===== src/rtl/mem_arb_pkg.sv =====
// Shared types and default sizes for the two-requester RAM arbiter.
package mem_arb_pkg;

  localparam int unsigned DefAddrW    = 12;
  localparam int unsigned DefDataW    = 32;
  localparam int unsigned DefMaxBurst = 8;
  localparam int unsigned DefMaxWait  = 15;

  typedef enum logic [1:0] {
    StIdle,
    StOwn0,
    StOwn1
  } arb_state_t;

  typedef struct packed {
    logic valid;
    logic owner;
  } rd_tag_t;

endpackage


===== src/rtl/arb_wait_cnt.sv =====
// Saturating wait counter: counts cycles a requester is held off, flags when it hits the limit.
module arb_wait_cnt #(
  parameter int unsigned MaxWait = 15
) (
  input  logic clk_i,
  input  logic rst_i,
  input  logic req_i,
  input  logic gnt_i,
  output logic at_max_o
);

  localparam int unsigned CntW = $clog2(MaxWait + 1);

  logic [CntW-1:0] cnt_q, cnt_d;

  always_comb begin
    cnt_d = cnt_q;
    if (!req_i || gnt_i) begin
      cnt_d = '0;
    end else if (cnt_q != CntW'(MaxWait)) begin
      cnt_d = cnt_q + 1'b1;
    end
  end

  always_ff @(posedge clk_i or posedge rst_i) begin
    if (rst_i) begin
      cnt_q <= '0;
    end else begin
      cnt_q <= cnt_d;
    end
  end

  assign at_max_o = (cnt_q == CntW'(MaxWait));

endmodule


===== src/rtl/mem_arb_2rq.sv =====
// Two-requester arbiter for a single-port synchronous RAM: same-cycle grant, burst locking,
// urgent/starvation forcing and an owner-tagged registered read return.
module mem_arb_2rq
  import mem_arb_pkg::*;
#(
  parameter int unsigned AddrW    = DefAddrW,
  parameter int unsigned DataW    = DefDataW,
  parameter int unsigned MaxBurst = DefMaxBurst,
  parameter int unsigned MaxWait  = DefMaxWait
) (
  input  logic               clk_i,
  input  logic               rst_i,
  input  logic               req0_i,
  input  logic               wr0_i,
  input  logic               lock0_i,
  input  logic [AddrW-1:0]   addr0_i,
  input  logic [DataW-1:0]   wr_data0_i,
  input  logic [DataW/8-1:0] byte_en0_i,
  output logic               gnt0_o,
  output logic               rd_valid0_o,
  output logic [DataW-1:0]   rd_data0_o,
  input  logic               req1_i,
  input  logic               wr1_i,
  input  logic               lock1_i,
  input  logic [AddrW-1:0]   addr1_i,
  input  logic [DataW-1:0]   wr_data1_i,
  input  logic [DataW/8-1:0] byte_en1_i,
  output logic               gnt1_o,
  output logic               rd_valid1_o,
  output logic [DataW-1:0]   rd_data1_o,
  input  logic               urgent1_i,
  output logic               mem_en_o,
  output logic               mem_wr_o,
  output logic [AddrW-1:0]   mem_addr_o,
  output logic [DataW-1:0]   mem_wr_data_o,
  output logic [DataW/8-1:0] mem_byte_en_o,
  input  logic [DataW-1:0]   mem_rd_data_i
);

  localparam int unsigned BurstW = $clog2(MaxBurst + 1);

  arb_state_t        state_q, state_d;
  logic [BurstW-1:0] burst_q, burst_d;
  logic              last_q, last_d;
  rd_tag_t           tag_q, tag_d;
  logic              force0, force1;
  logic              gnt0, gnt1;

  arb_wait_cnt #(.MaxWait(MaxWait)) u_wait0 (
    .clk_i   (clk_i),
    .rst_i   (rst_i),
    .req_i   (req0_i),
    .gnt_i   (gnt0),
    .at_max_o(force0)
  );

  arb_wait_cnt #(.MaxWait(MaxWait)) u_wait1 (
    .clk_i   (clk_i),
    .rst_i   (rst_i),
    .req_i   (req1_i),
    .gnt_i   (gnt1),
    .at_max_o(force1)
  );

  // A starved requester 0 outranks Urgent1 so the core cannot be locked out by the VGA.
  always_comb begin
    gnt0 = 1'b0;
    gnt1 = 1'b0;
    if (rst_i) begin
      gnt0 = 1'b0;
    end else if (force0 && req0_i) begin
      gnt0 = 1'b1;
    end else if (urgent1_i && req1_i) begin
      gnt1 = 1'b1;
    end else if (force1 && req1_i) begin
      gnt1 = 1'b1;
    end else if (state_q == StOwn0 && req0_i) begin
      gnt0 = 1'b1;
    end else if (state_q == StOwn1 && req1_i) begin
      gnt1 = 1'b1;
    end else if (req0_i && req1_i) begin
      gnt0 = last_q;
      gnt1 = ~last_q;
    end else begin
      gnt0 = req0_i;
      gnt1 = req1_i;
    end
  end

  always_comb begin
    state_d = StIdle;
    burst_d = '0;
    if (gnt0 && lock0_i && state_q != StOwn1 && burst_q < BurstW'(MaxBurst - 1)) begin
      state_d = StOwn0;
      burst_d = burst_q + 1'b1;
    end else if (gnt1 && lock1_i && state_q != StOwn0 && burst_q < BurstW'(MaxBurst - 1)) begin
      state_d = StOwn1;
      burst_d = burst_q + 1'b1;
    end
    last_d = gnt1 ? 1'b1 : (gnt0 ? 1'b0 : last_q);
    tag_d.valid = (gnt0 && !wr0_i) || (gnt1 && !wr1_i);
    tag_d.owner = gnt1;
  end

  always_ff @(posedge clk_i or posedge rst_i) begin
    if (rst_i) begin
      state_q <= StIdle;
      burst_q <= '0;
      last_q  <= 1'b1;
      tag_q   <= '0;
    end else begin
      state_q <= state_d;
      burst_q <= burst_d;
      last_q  <= last_d;
      tag_q   <= tag_d;
    end
  end

  always_comb begin
    mem_wr_o      = 1'b0;
    mem_addr_o    = '0;
    mem_wr_data_o = '0;
    mem_byte_en_o = '0;
    if (gnt0) begin
      mem_wr_o      = wr0_i;
      mem_addr_o    = addr0_i;
      mem_wr_data_o = wr_data0_i;
      mem_byte_en_o = byte_en0_i;
    end else if (gnt1) begin
      mem_wr_o      = wr1_i;
      mem_addr_o    = addr1_i;
      mem_wr_data_o = wr_data1_i;
      mem_byte_en_o = byte_en1_i;
    end
  end

  assign mem_en_o    = gnt0 | gnt1;
  assign gnt0_o      = gnt0;
  assign gnt1_o      = gnt1;
  assign rd_valid0_o = tag_q.valid && !tag_q.owner;
  assign rd_valid1_o = tag_q.valid && tag_q.owner;
  assign rd_data0_o  = rd_valid0_o ? mem_rd_data_i : '0;
  assign rd_data1_o  = rd_valid1_o ? mem_rd_data_i : '0;

endmodule


===== config.mk =====
export PLATFORM = asap7
export DESIGN_NAME = mem_arb_2rq
export DESIGN_NICKNAME = d
export VERILOG_FILES = /design/src/rtl/mem_arb_pkg.sv /design/src/rtl/arb_wait_cnt.sv /design/src/rtl/mem_arb_2rq.sv
export SDC_FILE = /design/constraint.sdc
export NUM_CORES = 1
export LEC_CHECK = 0
export BUFFER_PORTS_ARGS = -buffer_cell BUFx2_ASAP7_75t_R
export CAP_MARGIN = 20
export CELL_PAD_IN_SITES_DETAIL_PLACEMENT = 0
export CELL_PAD_IN_SITES_GLOBAL_PLACEMENT = 1
export CORE_AREA = 1 1 11.4 11.6
export CORNER = BC
export DETAILED_ROUTE_END_ITERATION = 10
export DIE_AREA = 0 0 12.4 12.6
export GPL_ROUTABILITY_DRIVEN = 1
export GPL_TIMING_DRIVEN = 0
export PLACE_DENSITY = 0.95
export SKIP_LAST_GASP = 1
export SYNTH_ARGS = -nofsm -noshare
export SYNTH_HDL_FRONTEND = slang
export SYNTH_SLANG_ARGS = --single-unit

===== constraint.sdc =====
# times in ps, capacitances in fF
create_clock -name clk_i -period 311 [get_ports clk_i]
set_clock_uncertainty 5 [all_clocks]
set_input_delay 31.1 -clock clk_i [delete_from_list [all_inputs] [get_ports clk_i]]
set_output_delay 31.1 -clock clk_i [all_outputs]
set_load 1 [all_outputs]

# Yosys cells after proc, flatten, opt, wreduce, memory -nomap -nowiden
# Cells that the tools add are included.
[word_totals]
inputBits = 137
reg_bits = 17
output_inout_bits = 118
[classes]
n_eq_ne = 8
magnitude_cmp = 1
n_addsub = 3
bitwise_logic = 2
mux = 34
n_reduce_logical = 27
[ops]
columns = ["cell", "n"]
rows = [
  ["$mux 32", 4],
  ["$mux 4", 8],
  ["$mux 12", 2],
  ["$mux 1", 18],
  ["$logic_and 1x1->1", 16],
  ["$add 4x1->4 const B", 3],
  ["$eq 4x4->1 const B", 2],
  ["$ne 4x4->1 const B", 2],
  ["$reduce_bool 2->1", 3],
  ["$logic_not 1->1", 5],
  ["$lt 4x3->1 const B", 1],
  ["$mux 2", 2],
  ["$logic_or 1x1->1", 3],
  ["$eq 2x1->1 const B", 1],
  ["$eq 2x2->1 const B", 1],
  ["$ne 2x1->1 const B", 1],
  ["$ne 2x2->1 const B", 1],
  ["$not 1->1", 1],
  ["$or 1x1->1", 1],
]

# Logic depth before layout (Yosys ltp)
# Gate-level depths: netlist (run 1).
[logic_depth]
word_depth = 13
depth_mapped = 7

# By module
# From an unflattened synthesis (run 1), not the netlist that was laid out.
[unflattened]
cells_unflattened = 225
area_unflattened_um2 = 27.017
[modules_own_cells]
columns = ["module", "area_each_um2", "seq_area_each_um2", "n_inst", "cells_each"]
rows = [
  ["mem_arb_2rq", 20.602, 3.033, 1, 177],
  ["arb_wait_cnt", 3.208, 1.516, 2, 24],
]

# Worst setup path after synthesis (run 1)
# Ideal clock, no wire load.
[synth_timing]
path_kind = "register to output"
from = "register u_wait1.cnt_q[2]"
to = "output mem_addr_o[0]"
t_arrival_ps = 179.3
path_stages_with_launch = 6
slack_ps = 95.6
required_ps = 274.9
cell_sequence = "DFFASRHQNx1 OR4x1 AND3x2 AOI211x1 BUFx3 AO32x1"
[synth_between]
elab_chain_cells = 8
[synth_rtl]
columns = ["item", "line_no", "rtl"]
rows = [
  ["start, declared", "arb_wait_cnt.sv:14", "logic [CntW-1:0] cnt_q, cnt_d;"],
  ["start signal, assigned", "arb_wait_cnt.sv:29", "cnt_q <= cnt_d;"],
  ["$eq 4x4->1 (*)", "arb_wait_cnt.sv:33", "assign at_max_o = (cnt_q == CntW'(MaxWait));"],
  ["$logic_and 1x1->1 (*)", "mem_arb_2rq.sv:75", "end else if (force1 && req1_i) begin"],
  ["$mux 1", "mem_arb_2rq.sv:75", ""],
  ["$mux 1", "mem_arb_2rq.sv:73", "end else if (urgent1_i && req1_i) begin"],
  ["$mux 1", "mem_arb_2rq.sv:71", "end else if (force0 && req0_i) begin"],
  ["$mux 1", "mem_arb_2rq.sv:69", "if (rst_i) begin"],
  ["$mux 12", "mem_arb_2rq.sv:129", "end else if (gnt1) begin"],
  ["$mux 12 (*)", "mem_arb_2rq.sv:124", "if (gnt0) begin"],
  ["end, declared", "mem_arb_2rq.sv:34", "output logic [AddrW-1:0] mem_addr_o,"],
]
# Every way passes the cells marked *; elsewhere a longest branch is shown, timed or not.

# Worst setup path after layout (run 1)
[layout_timing]
from = "register u_wait1.cnt_q[2]"
to = "output mem_wr_data_o[17]"
[layout_between]
elab_chain_cells = 8
[layout_rtl]
columns = ["item", "line_no", "rtl"]
rows = [
  ["$eq 4x4->1 (*)", "arb_wait_cnt.sv:33", ""],
  ["$logic_and 1x1->1 (*)", "mem_arb_2rq.sv:75", ""],
  ["$mux 1", "mem_arb_2rq.sv:75", ""],
  ["$mux 1", "mem_arb_2rq.sv:73", ""],
  ["$mux 1", "mem_arb_2rq.sv:71", ""],
  ["$mux 1", "mem_arb_2rq.sv:69", ""],
  ["$mux 32", "mem_arb_2rq.sv:129", ""],
  ["$mux 32 (*)", "mem_arb_2rq.sv:124", ""],
  ["end, declared", "mem_arb_2rq.sv:35", "output logic [DataW-1:0] mem_wr_data_o,"],
]
# Marks and branches as above.

==> impl_metrics.env, run 1 <==
export IMPL_outcome="completed"
export IMPL_ys_ff_latch=16
export IMPL_cts_buffers=3
export IMPL_hold_depth=2
export IMPL_r2r_slack_ps=85
export IMPL_hpwlAfterDp_um=1090
export IMPL_fmax_mhz=3430
export IMPL_die_h_um=12.6
export IMPL_drtIter0Drc=129
export IMPL_drt_first_pass_iters=4
export IMPL_worstMarginPinSlew_ps=90.0
export IMPL_dpl_worst_slack_ps=60.1
export IMPL_power_frac_clock_pct=19.3
export IMPL_multi_input_area_um2=16.4
export IMPL_seqPwrFrac_pct=21.7
export IMPL_powerDensity_nw_per_um2=5850
export IMPL_io_buffers=254
export IMPL_fp_row_count=38
export IMPL_vias_per_cell=6.46
export IMPL_synth_area_um2=25.3
export IMPL_hold_violations=0
export IMPL_synth_top_area_cell="DFFASRHQNx1"
export IMPL_finalSetupViolations=0
export IMPL_instances_no_fill=569
export IMPL_seq_area_frac_synth_pct=24.0
export IMPL_place_gp_congestion=0.584
export IMPL_mostFrequentLayoutCells="BUFx2, AO32x1, AND2x2, AND3x1"
export IMPL_layout_commonest_cell="BUFx2"
export IMPL_timing_rr_end="tag_q[1]"
export IMPL_grt_use_total_pct=8.89
export IMPL_p_leak_uw=0.0273
export IMPL_cts_max_path_buffers=2
export IMPL_dr_total_vias=3675
export IMPL_peakVddDrop_mv=2.26
export IMPL_cp_start_kind="flop"
export IMPL_num_antenna_cells=0
export IMPL_combPwrFrac_pct=59.0
export IMPL_hold_path_class="input port to flop"
export IMPL_synthArstFlopShare_pct=100
export IMPL_crit_required_ps=275
export IMPL_core_um2=106
export IMPL_drv_slew=0
export IMPL_cp_max_fo=10
export IMPL_fillers=559
export IMPL_max_cap_viol_count=0
export IMPL_clk_pin_slew_ps=22
export IMPL_grt_pass1_vias=3636
export IMPL_overflow=0
export IMPL_final_antenna_net_count=0
export IMPL_period_share_pct=93.8
export IMPL_arrival_ps=256
export IMPL_synth_cells=218
export IMPL_rsz0062_at_grt="no"
export IMPL_drc_errors=0
export IMPL_tritoncts="built"
export IMPL_synth_top_flop_cell="DFFASRHQNx1"
export IMPL_ys_types=29
export IMPL_synth_top_area_share_pct=24.0
export IMPL_fin_tns_setup_ps=0
export IMPL_p_sw_uw=103
export IMPL_route_detailed_wl_per_inst_um=2.19
export IMPL_ys_warn_count=1
export IMPL_hp_start="req1_i"
export IMPL_syn_area_per_cell_um2=0.116
export IMPL_yosys_top_cells_area="DFFASRHQNx1, AO32x1, AND2x2"
export IMPL_ios=255
export IMPL_final_nets=631
export IMPL_root_buffer="BUFx2"
export IMPL_grt_pass1_wl_um=1820
export IMPL_slew_headroom_pct=71.9
export IMPL_drive_gt1_share_pct=68.2
export IMPL_regArea_um2=6.07
export IMPL_initial_utilization_pct=23.7
export IMPL_finalCriticalPeriod_ps=292
export IMPL_dieArea_um2=156
export IMPL_grt_max_degree=26
export IMPL_post_cts_setup_buffer_count=0
export IMPL_p_int_uw=174
export IMPL_htreeDepth=1
export IMPL_r2r_start="u_wait1.cnt_q[2]"
export IMPL_clkLatencyLatePin_ps=33
export IMPL_path_class="flop to output port"
export IMPL_setup_ws_ps=19.3
export IMPL_whs_endpoint="u_wait1.cnt_q[0]"
export IMPL_switching_share_pct=37.1
export IMPL_chipWidth_um=12.4
export IMPL_crit_path_end_kind="output port"
export IMPL_drt_total_wl_um=1250
export IMPL_clock_sinks=16
export IMPL_ff2ff_path_depth=6
export IMPL_syn_to_final_growth_pct=86.8
export IMPL_dp_cells=563
Yosys cell counts (all sizes together), types with 2 or more instances:
library cell and number:
AO32 50, AND2 38, AND3 37, BUF 26
DFFASRHQN 16, INV 14, NAND2 5, OR3 5
AND4 3, AO21 3, AOI211 3, NOR2 3
OR4 3, OA211 2, OA21 2, OAI21 2
cells by family after synthesis:
logic type / share of synthesized area [%]
adder cells (fa/ha/maj): 0.520
flip-flops: 24.0
AND/OR/NAND/NOR: 33.3
buffers and inverters: 10.8
other: 0.173
XOR/XNOR: 0.635
AO/OA/AOI/OAI: 30.5
power groups by stage:
| stage | sequential [µW] | combinational, µW | clock (µW) |
|---|---|---|---|
| 2_1_floorplan | 60.8 | 79.2 | 0 |
| 3_3_place_gp | 61.2 | 161 | 0 |
| 3_5_place_dp | 61.5 | 162 | 0 |
| 4_1_cts | 59.8 | 163 | 54.5 |
| 5_1_grt | 60.1 | 170 | 56.6 |
| 6_report | 59.8 | 163 | 53.4 |
layout make-up:
type | instances | area share [%]
inverter | 14 | 1.33
timing repair buffer | 256 | 39.6
sequential | 16 | 12.9
buffer | 26 | 4.45
multi-input combinational | 161 | 34.8
tie | 16 | 1.48
tap | 76 | 4.70
clock buffer | 4 | 0.834
metrics by stage:
step                utilization [%]  area [µm²]  total power [µW]  hold WS, ps
finish                         44.4        47.2               276         6.68
global route                   44.4        47.2               287         5.20
CTS                            44.4        47.2               277         5.83
detailed placement             43.8        46.6               223         35.7
global placement               43.8        46.6               222         35.6
floorplan                         -        25.9               140         20.5
critical path, stage by stage, from the launching register on:
cell and delay (ps):
DFFASRHQNx1 57, OR4x1 19, AND3x2 24, AOI211x1 45, BUFx3 34, AO32x1 26
BUFx2 15
flip-flops by register name, indices dropped and copies added, names as in the netlist:
name,count
last_q,1
burst_q,3
u_wait1.cnt_q,4
tag_q,2
state_q,2
u_wait0.cnt_q,4
how the worst max path moves through the flow:
stage,startpoint,end,slack (ps),cells past startpoint
detailed placement,u_wait1.cnt_q[2],mem_addr_o[8],60,6
floorplan,u_wait1.cnt_q[2],mem_addr_o[0],96,5
global placement,u_wait1.cnt_q[2],mem_addr_o[8],61,6
finish,u_wait1.cnt_q[2],mem_wr_data_o[17],19,6
global route,u_wait1.cnt_q[2],mem_addr_o[8],10,6
CTS,u_wait1.cnt_q[2],mem_addr_o[8],20,6
per-layer routing:
layer	up-vias	wire length [µm]	GRT usage [%]
M1	1374	-	-
M2	1800	387	18.5
M3	377	511	16.3
M4	124	240	5.08
M5	0	106	4.22
M6	0	0	0
M7	-	0	0
what timing repair did:
item / CTS / global route
hold buffers: 2 / 0
resized for setup: 0 / 0
endpoints found under the hold margin: 1 / 0
Power figures use the tool's default switching activity.
==> run 2, diff against run 1 <==
ABC_AREA = 1   (was default)
CORE_AREA = 1 1 12.2 12.4   (was 1 1 11.4 11.6)
DIE_AREA = 0 0 13.2 13.4   (was 0 0 12.4 12.6)
==> run 2 against run 1 <==
Against the previous run: worst setup slack improved by 9.4 ps; final cell count rose by 20%; synthesized cell count rose by 49%; worst hold slack got worse by 3.1 ps; critical path depth rose by 3; die area rose by 13%; largest power group unchanged; utilization rose by 0.31 points; highest routed layer unchanged; via count rose by 2.1%.
==> impl_metrics.env, run 2 <==
export IMPL_routed_wl_m3_um=494
export IMPL_ys_types=25
export IMPL_post_cts_setup_buffer_count=0
export IMPL_layout_commonest_cell="BUFx2"
export IMPL_powerDensity_nw_per_um2=6050
export IMPL_crit_path_end_kind="output port"
export IMPL_root_buffer="BUFx4"
export IMPL_drv_slew=0
export IMPL_synth_area_um2=33.0
export IMPL_cts_buffers=3
export IMPL_initial_utilization_pct=26.8
export IMPL_grt_pass1_wl_um=1850
export IMPL_tritoncts="built"
export IMPL_ys_warn_count=1
export IMPL_cp_max_fo=10
export IMPL_hold_buffers=2
export IMPL_htreeDepth=1
export IMPL_hold_violations=0
export IMPL_crit_required_ps=275
export IMPL_route_detailed_wl_per_inst_um=1.74
export IMPL_syn_to_final_growth_pct=66.8
export IMPL_rsz0062_at_grt="no"
export IMPL_fin_util_pct=44.7
export IMPL_synth_top_area_cell="OAI22x1"
export IMPL_mostFrequentLayoutCells="BUFx2, INVx1, OAI22x1, AND3x1, AND2x2"
export IMPL_drt_total_wl_um=1180
export IMPL_path_class="flop to output port"
export IMPL_synth_top_area_share_pct=22.1
export IMPL_grt_max_degree=20
export IMPL_place_gp_congestion=0.547
export IMPL_cts_max_path_buffers=2
export IMPL_core_um2=123
export IMPL_largestRegisters="u_wait0.cnt_q: 4 flops, u_wait1.cnt_q: 4 flops, burst_q: 3 flops"
export IMPL_finalCriticalPeriod_ps=282
export IMPL_synth_top_flop_cell="DFFASRHQNx1"
export IMPL_cp_start_kind="flop"
export IMPL_multi_input_area_um2=18.9
export IMPL_cts_resized=0
export IMPL_io_buffers=254
export IMPL_dieArea_um2=177
export IMPL_drt_first_pass_iters=2
export IMPL_slew_headroom_pct=79.2
export IMPL_post_synth_top_count_cell="INVx1"
export IMPL_drive_gt1_share_pct=55.5
export IMPL_chipWidth_um=13.2
export IMPL_yosys_top_cells_area="OAI22x1, DFFASRHQNx1, INVx1"
export IMPL_overflow=0
export IMPL_drtIter0Drc=74
export IMPL_wl_m4_um=164
export IMPL_ys_ff_latch=16
export IMPL_die_h_um=13.4
export IMPL_hold_path_class="input port to asynchronous set/reset pin"
export IMPL_clkLatencyLatePin_ps=37
export IMPL_peakVddDrop_mv=1.95
export IMPL_outcome="completed"
export IMPL_regArea_um2=6.07
export IMPL_dp_cells=675
export IMPL_grt_use_total_pct=7.90
export IMPL_p_leak_uw=0.0307
export IMPL_vias_per_cell=5.52
export IMPL_dr_total_vias=3754
export IMPL_num_antenna_cells=0
export IMPL_ys_top_cells_by_count="INVx1, OAI22x1, AND3x1"
export IMPL_fin_tns_setup_ps=0
export IMPL_grt_pass1_vias=3656
export IMPL_synthArstFlopShare_pct=100
export IMPL_r2r_slack_ps=91
export IMPL_finalSetupViolations=0
export IMPL_clk_pin_slew_ps=14
export IMPL_clock_sinks=16
export IMPL_fillers=626
export IMPL_final_antenna_net_count=0
export IMPL_arrival_ps=246
export IMPL_max_cap_viol_count=0
export IMPL_fp_row_count=41
export IMPL_instances_no_fill=680
export IMPL_ios=255
export IMPL_fmax_mhz=3540
export IMPL_m2Wirelength_um=409
export IMPL_period_share_pct=90.8
export IMPL_final_nets=737
export IMPL_worstMarginPinSlew_ps=66.7
export IMPL_hpwlAfterDp_um=1070
export IMPL_synth_cells=324
export IMPL_seq_area_frac_synth_pct=18.4
export IMPL_syn_area_per_cell_um2=0.102
export IMPL_drc_errors=0
==> run 2: power by group <==
part / switching (µW) / internal, µW / leakage (µW) / total, µW
registers: 5.54 / 57.5 / 0.00169 / 63.1
logic: 109 / 115 / 0.0288 / 224
clock network: 22.5 / 23.2 / 0.000228 / 45.7
==> run 2: kinds of logic (layout without fill, tap and decap cells) <==
logic type,after synthesis,in the layout,share of synthesized area (%)
xor gates and xnor gates,2,2,0.973
DFF,16,16,18.4
other,1,16,0.133
buffers and inverters,138,397,24.3
and+or+nand+nor,102,102,28.8
AOI/OAI and AO/OA,65,65,27.5
==> run 2: worst paths after layout <==
check / start / endpoint / depth (start not counted)
worst max-delay path: u_wait0.cnt_q[1] / mem_wr_data_o[29] / 9
worst min-delay path: rst_i / u_wait0.cnt_q[2] / 2
max in group asynchronous: rst_i / last_q / 2
worst max register to register: u_wait1.cnt_q[0] / tag_q[1] / 9
min in group clk_i: wr0_i / tag_q[1] / 3
worst min register to register: last_q / last_q / 2
==> run 2: through the flow <==
step / hold WS (ps) / setup slack [ps] / power, µW / instance area, µm²
2_1_floorplan: 20.2 / 103 / 193 / 33.6
3_3_place_gp: 34.3 / 72.0 / 287 / 54.5
3_5_place_dp: 34.6 / 70.1 / 289 / 54.5
4_1_cts: 4.02 / 29.1 / 335 / 55.0
5_1_grt: 4.38 / 17.7 / 347 / 55.0
6_report: 3.60 / 28.7 / 333 / 55.0
==> run 2: layout make-up <==
type,count,area share (%)
multi-input cells,169,34.3
repair buffers,256,33.9
flip-flops and latches,16,11.0
inverters,119,9.92
plain buffers,19,4.64
well taps,82,4.35
tie cells,16,1.27
clock buffers,3,0.557
==> run 2: per-layer routing <==
layer	up-vias	track usage (%)	share of wire [%]
M1	1521	-	-
M2	1776	16.8	35
M3	325	14.5	42
M4	132	3.90	14
M5	0	3.84	9.5
M6	0	0	0
M7	-	0	0
==> run 2: critical path, cell delays in order, from the launching register on <==
cell and delay (ps):
DFFASRHQNx1 47, NOR2x1 15, NAND2x1 19, NOR2x1 13, INVx1 10, OAI21x1 15, NAND2x2 26, BUFx4f 27
OAI22x1 11, BUFx2 16
==> run 3, diff against run 2 <==
CORE_AREA = 1 1 13.1 13.3   (was 1 1 12.2 12.4)
DIE_AREA = 0 0 14.1 14.3   (was 0 0 13.2 13.4)
PLACE_DENSITY = 0.89   (was 0.95)
clock period = 230 ps   (was 311 ps; I/O delays follow)
==> run 3 against run 2 <==
Against the previous run: final area increased by 8.2%; sequential share of layout area decreased by 0.84 points; the run now ends with setup timing unresolved; critical path depth increased by 1; non-clock buffer count increased by 29; total power increased by 55%; critical path type unchanged.
==> impl_metrics.env, run 3 (synthesis results as in run 2) <==
export IMPL_outcome="finished, violations left"
export IMPL_violations="setup timing"
export IMPL_io_buffers=254
export IMPL_grt_max_degree=20
export IMPL_fp_row_count=45
export IMPL_slew_headroom_pct=78.8
export IMPL_whs_ps=1.58
export IMPL_max_cap_viol_count=0
export IMPL_drt_first_pass_iters=4
export IMPL_core_um2=146
export IMPL_peakVddDrop_mv=2.36
export IMPL_final_area_um2=59.5
export IMPL_final_nets=767
export IMPL_setup_ws_ps=-26.1
export IMPL_rsz0062_at_grt="yes"
export IMPL_cts_max_path_buffers=2
export IMPL_largestRegisters="u_wait0.cnt_q: 4 flops, u_wait1.cnt_q: 4 flops, burst_q: 3 flops"
export IMPL_fmax_mhz=3910
export IMPL_m2Wirelength_um=390
export IMPL_mostFrequentLayoutCells="BUFx2, INVx1, OAI22x1, AND3x1, AND2x2"
export IMPL_worstMarginPinSlew_ps=67.9
export IMPL_p_leak_uw=0.0365
export IMPL_drt_total_wl_um=1190
export IMPL_layout_commonest_cell="BUFx2"
export IMPL_instances_no_fill=719
export IMPL_initial_utilization_pct=22.5
export IMPL_die_h_um=14.3
export IMPL_drv_slew=0
export IMPL_arrival_ps=228
export IMPL_root_buffer="BUFx4"
export IMPL_clock_sinks=16
export IMPL_grt_pass1_wl_um=1790
export IMPL_hpwlAfterDp_um=999
export IMPL_overflow=0
export IMPL_syn_to_final_growth_pct=80.4
export IMPL_route_detailed_wl_per_inst_um=1.65
export IMPL_num_antenna_cells=0
export IMPL_finalCriticalPeriod_ps=256
export IMPL_dr_total_vias=3829
export IMPL_cts_buffers=3
export IMPL_path_class="flop to output port"
export IMPL_hold_violations=0
export IMPL_routed_wl_m3_um=497
export IMPL_grt_pass1_vias=3676
export IMPL_cp_max_fo=10
export IMPL_chipWidth_um=14.1
export IMPL_cp_start_kind="flop"
export IMPL_finalSetupViolations=51
export IMPL_wl_m4_um=173
export IMPL_drtIter0Drc=136
export IMPL_period_share_pct=111
export IMPL_clkLatencyLatePin_ps=37
export IMPL_hold_path_class="input port to flop"
export IMPL_powerDensity_nw_per_um2=8660
export IMPL_vias_per_cell=5.33
export IMPL_crit_required_ps=202
export IMPL_drc_errors=0
export IMPL_fillers=791
export IMPL_clk_pin_slew_ps=14
export IMPL_tritoncts="built"
export IMPL_ios=255
export IMPL_dieArea_um2=202
export IMPL_drive_gt1_share_pct=57.9
export IMPL_fin_tns_setup_ps=-1130
export IMPL_crit_path_end_kind="output port"
export IMPL_grt_use_total_pct=6.74
export IMPL_dp_cells=683
export IMPL_place_gp_congestion=0.574
export IMPL_final_antenna_net_count=0
export IMPL_htreeDepth=1
export IMPL_dpl_cell_area_um2=54.8
==> run 3: final timing paths <==
kind	startpoint	end	slack, ps	cells past startpoint
max in group asynchronous	rst_i	last_q	178	3
max reg2reg	u_wait1.cnt_q[0]	tag_q[1]	11	10
min	req1_i	u_wait1.cnt_q[2]	2	2
min in group asynchronous	rst_i	u_wait0.cnt_q[2]	5	3
min reg2reg	burst_q[2]	burst_q[2]	45	3
max	u_wait0.cnt_q[0]	mem_byte_en_o[1]	-26	10
==> run 3: through the flow <==
stage	util (%)	setup WS (ps)	power (µW)
global route	40.7	-34.5	536
CTS	39.3	-26.8	496
global placement	37.4	-2.99	390
floorplan	-	30.0	261
finish	40.7	-26.1	516
detailed placement	37.4	-4.49	390
==> run 3: what timing repair did <==
action | CTS | global route
gates cloned | 3 | 4
resized for setup | 11 | 32
setup buffers | 14 | 6
setup endpoints to repair | 51 | 52
pin swaps | 5 | 13
hold endpoints to repair | 17 | 0
hold buffers | 6 | 0
==> run 3: final cells by class <==
class / count / area [µm²] / share of cell area [%]
Inverter: 119 / 5.51 / 9.26
Timing Repair Buffer: 285 / 22.1 / 37.2
Buffer: 19 / 3.05 / 5.12
Multi-Input combinational cell: 169 / 18.9 / 31.7
Sequential cell: 16 / 6.07 / 10.2
Tap cell: 90 / 2.62 / 4.41
Clock buffer: 4 / 0.481 / 0.809
Timing Repair inverter: 1 / 0.0875 / 0.147
Tie cell: 16 / 0.700 / 1.18
==> run 3: critical path, cell delays in order, from the launching register on <==
cell and delay [ps]:
DFFASRHQNx1 45, NOR2x1 15, NAND2x1 14, NOR2x1 11, INVx1 10, OAI21x1 13, NAND2x2 18, BUFx6f 19
BUFx12f 16, OAI22x1 9, BUFx2 15
==> run 3: layer usage <==
| metal | vias to the layer above | global-route usage [%] | share of wire [%] |
|---|---|---|---|
| M3 | 326 | 12.6 | 42 |
| M1 | 1582 | - | - |
| M2 | 1786 | 13.6 | 33 |
| M4 | 135 | 2.96 | 15 |
| M7 | - | 0 | 0 |
| M5 | 0 | 3.94 | 11 |
| M6 | 0 | 0 | 0 |
==> run 3: power breakdown <==
group          switching [µW]  leakage (µW)  internal (µW)
logic                     157        0.0344            190
registers                7.03       0.00169           77.8
clock network            33.3      0.000381           50.7
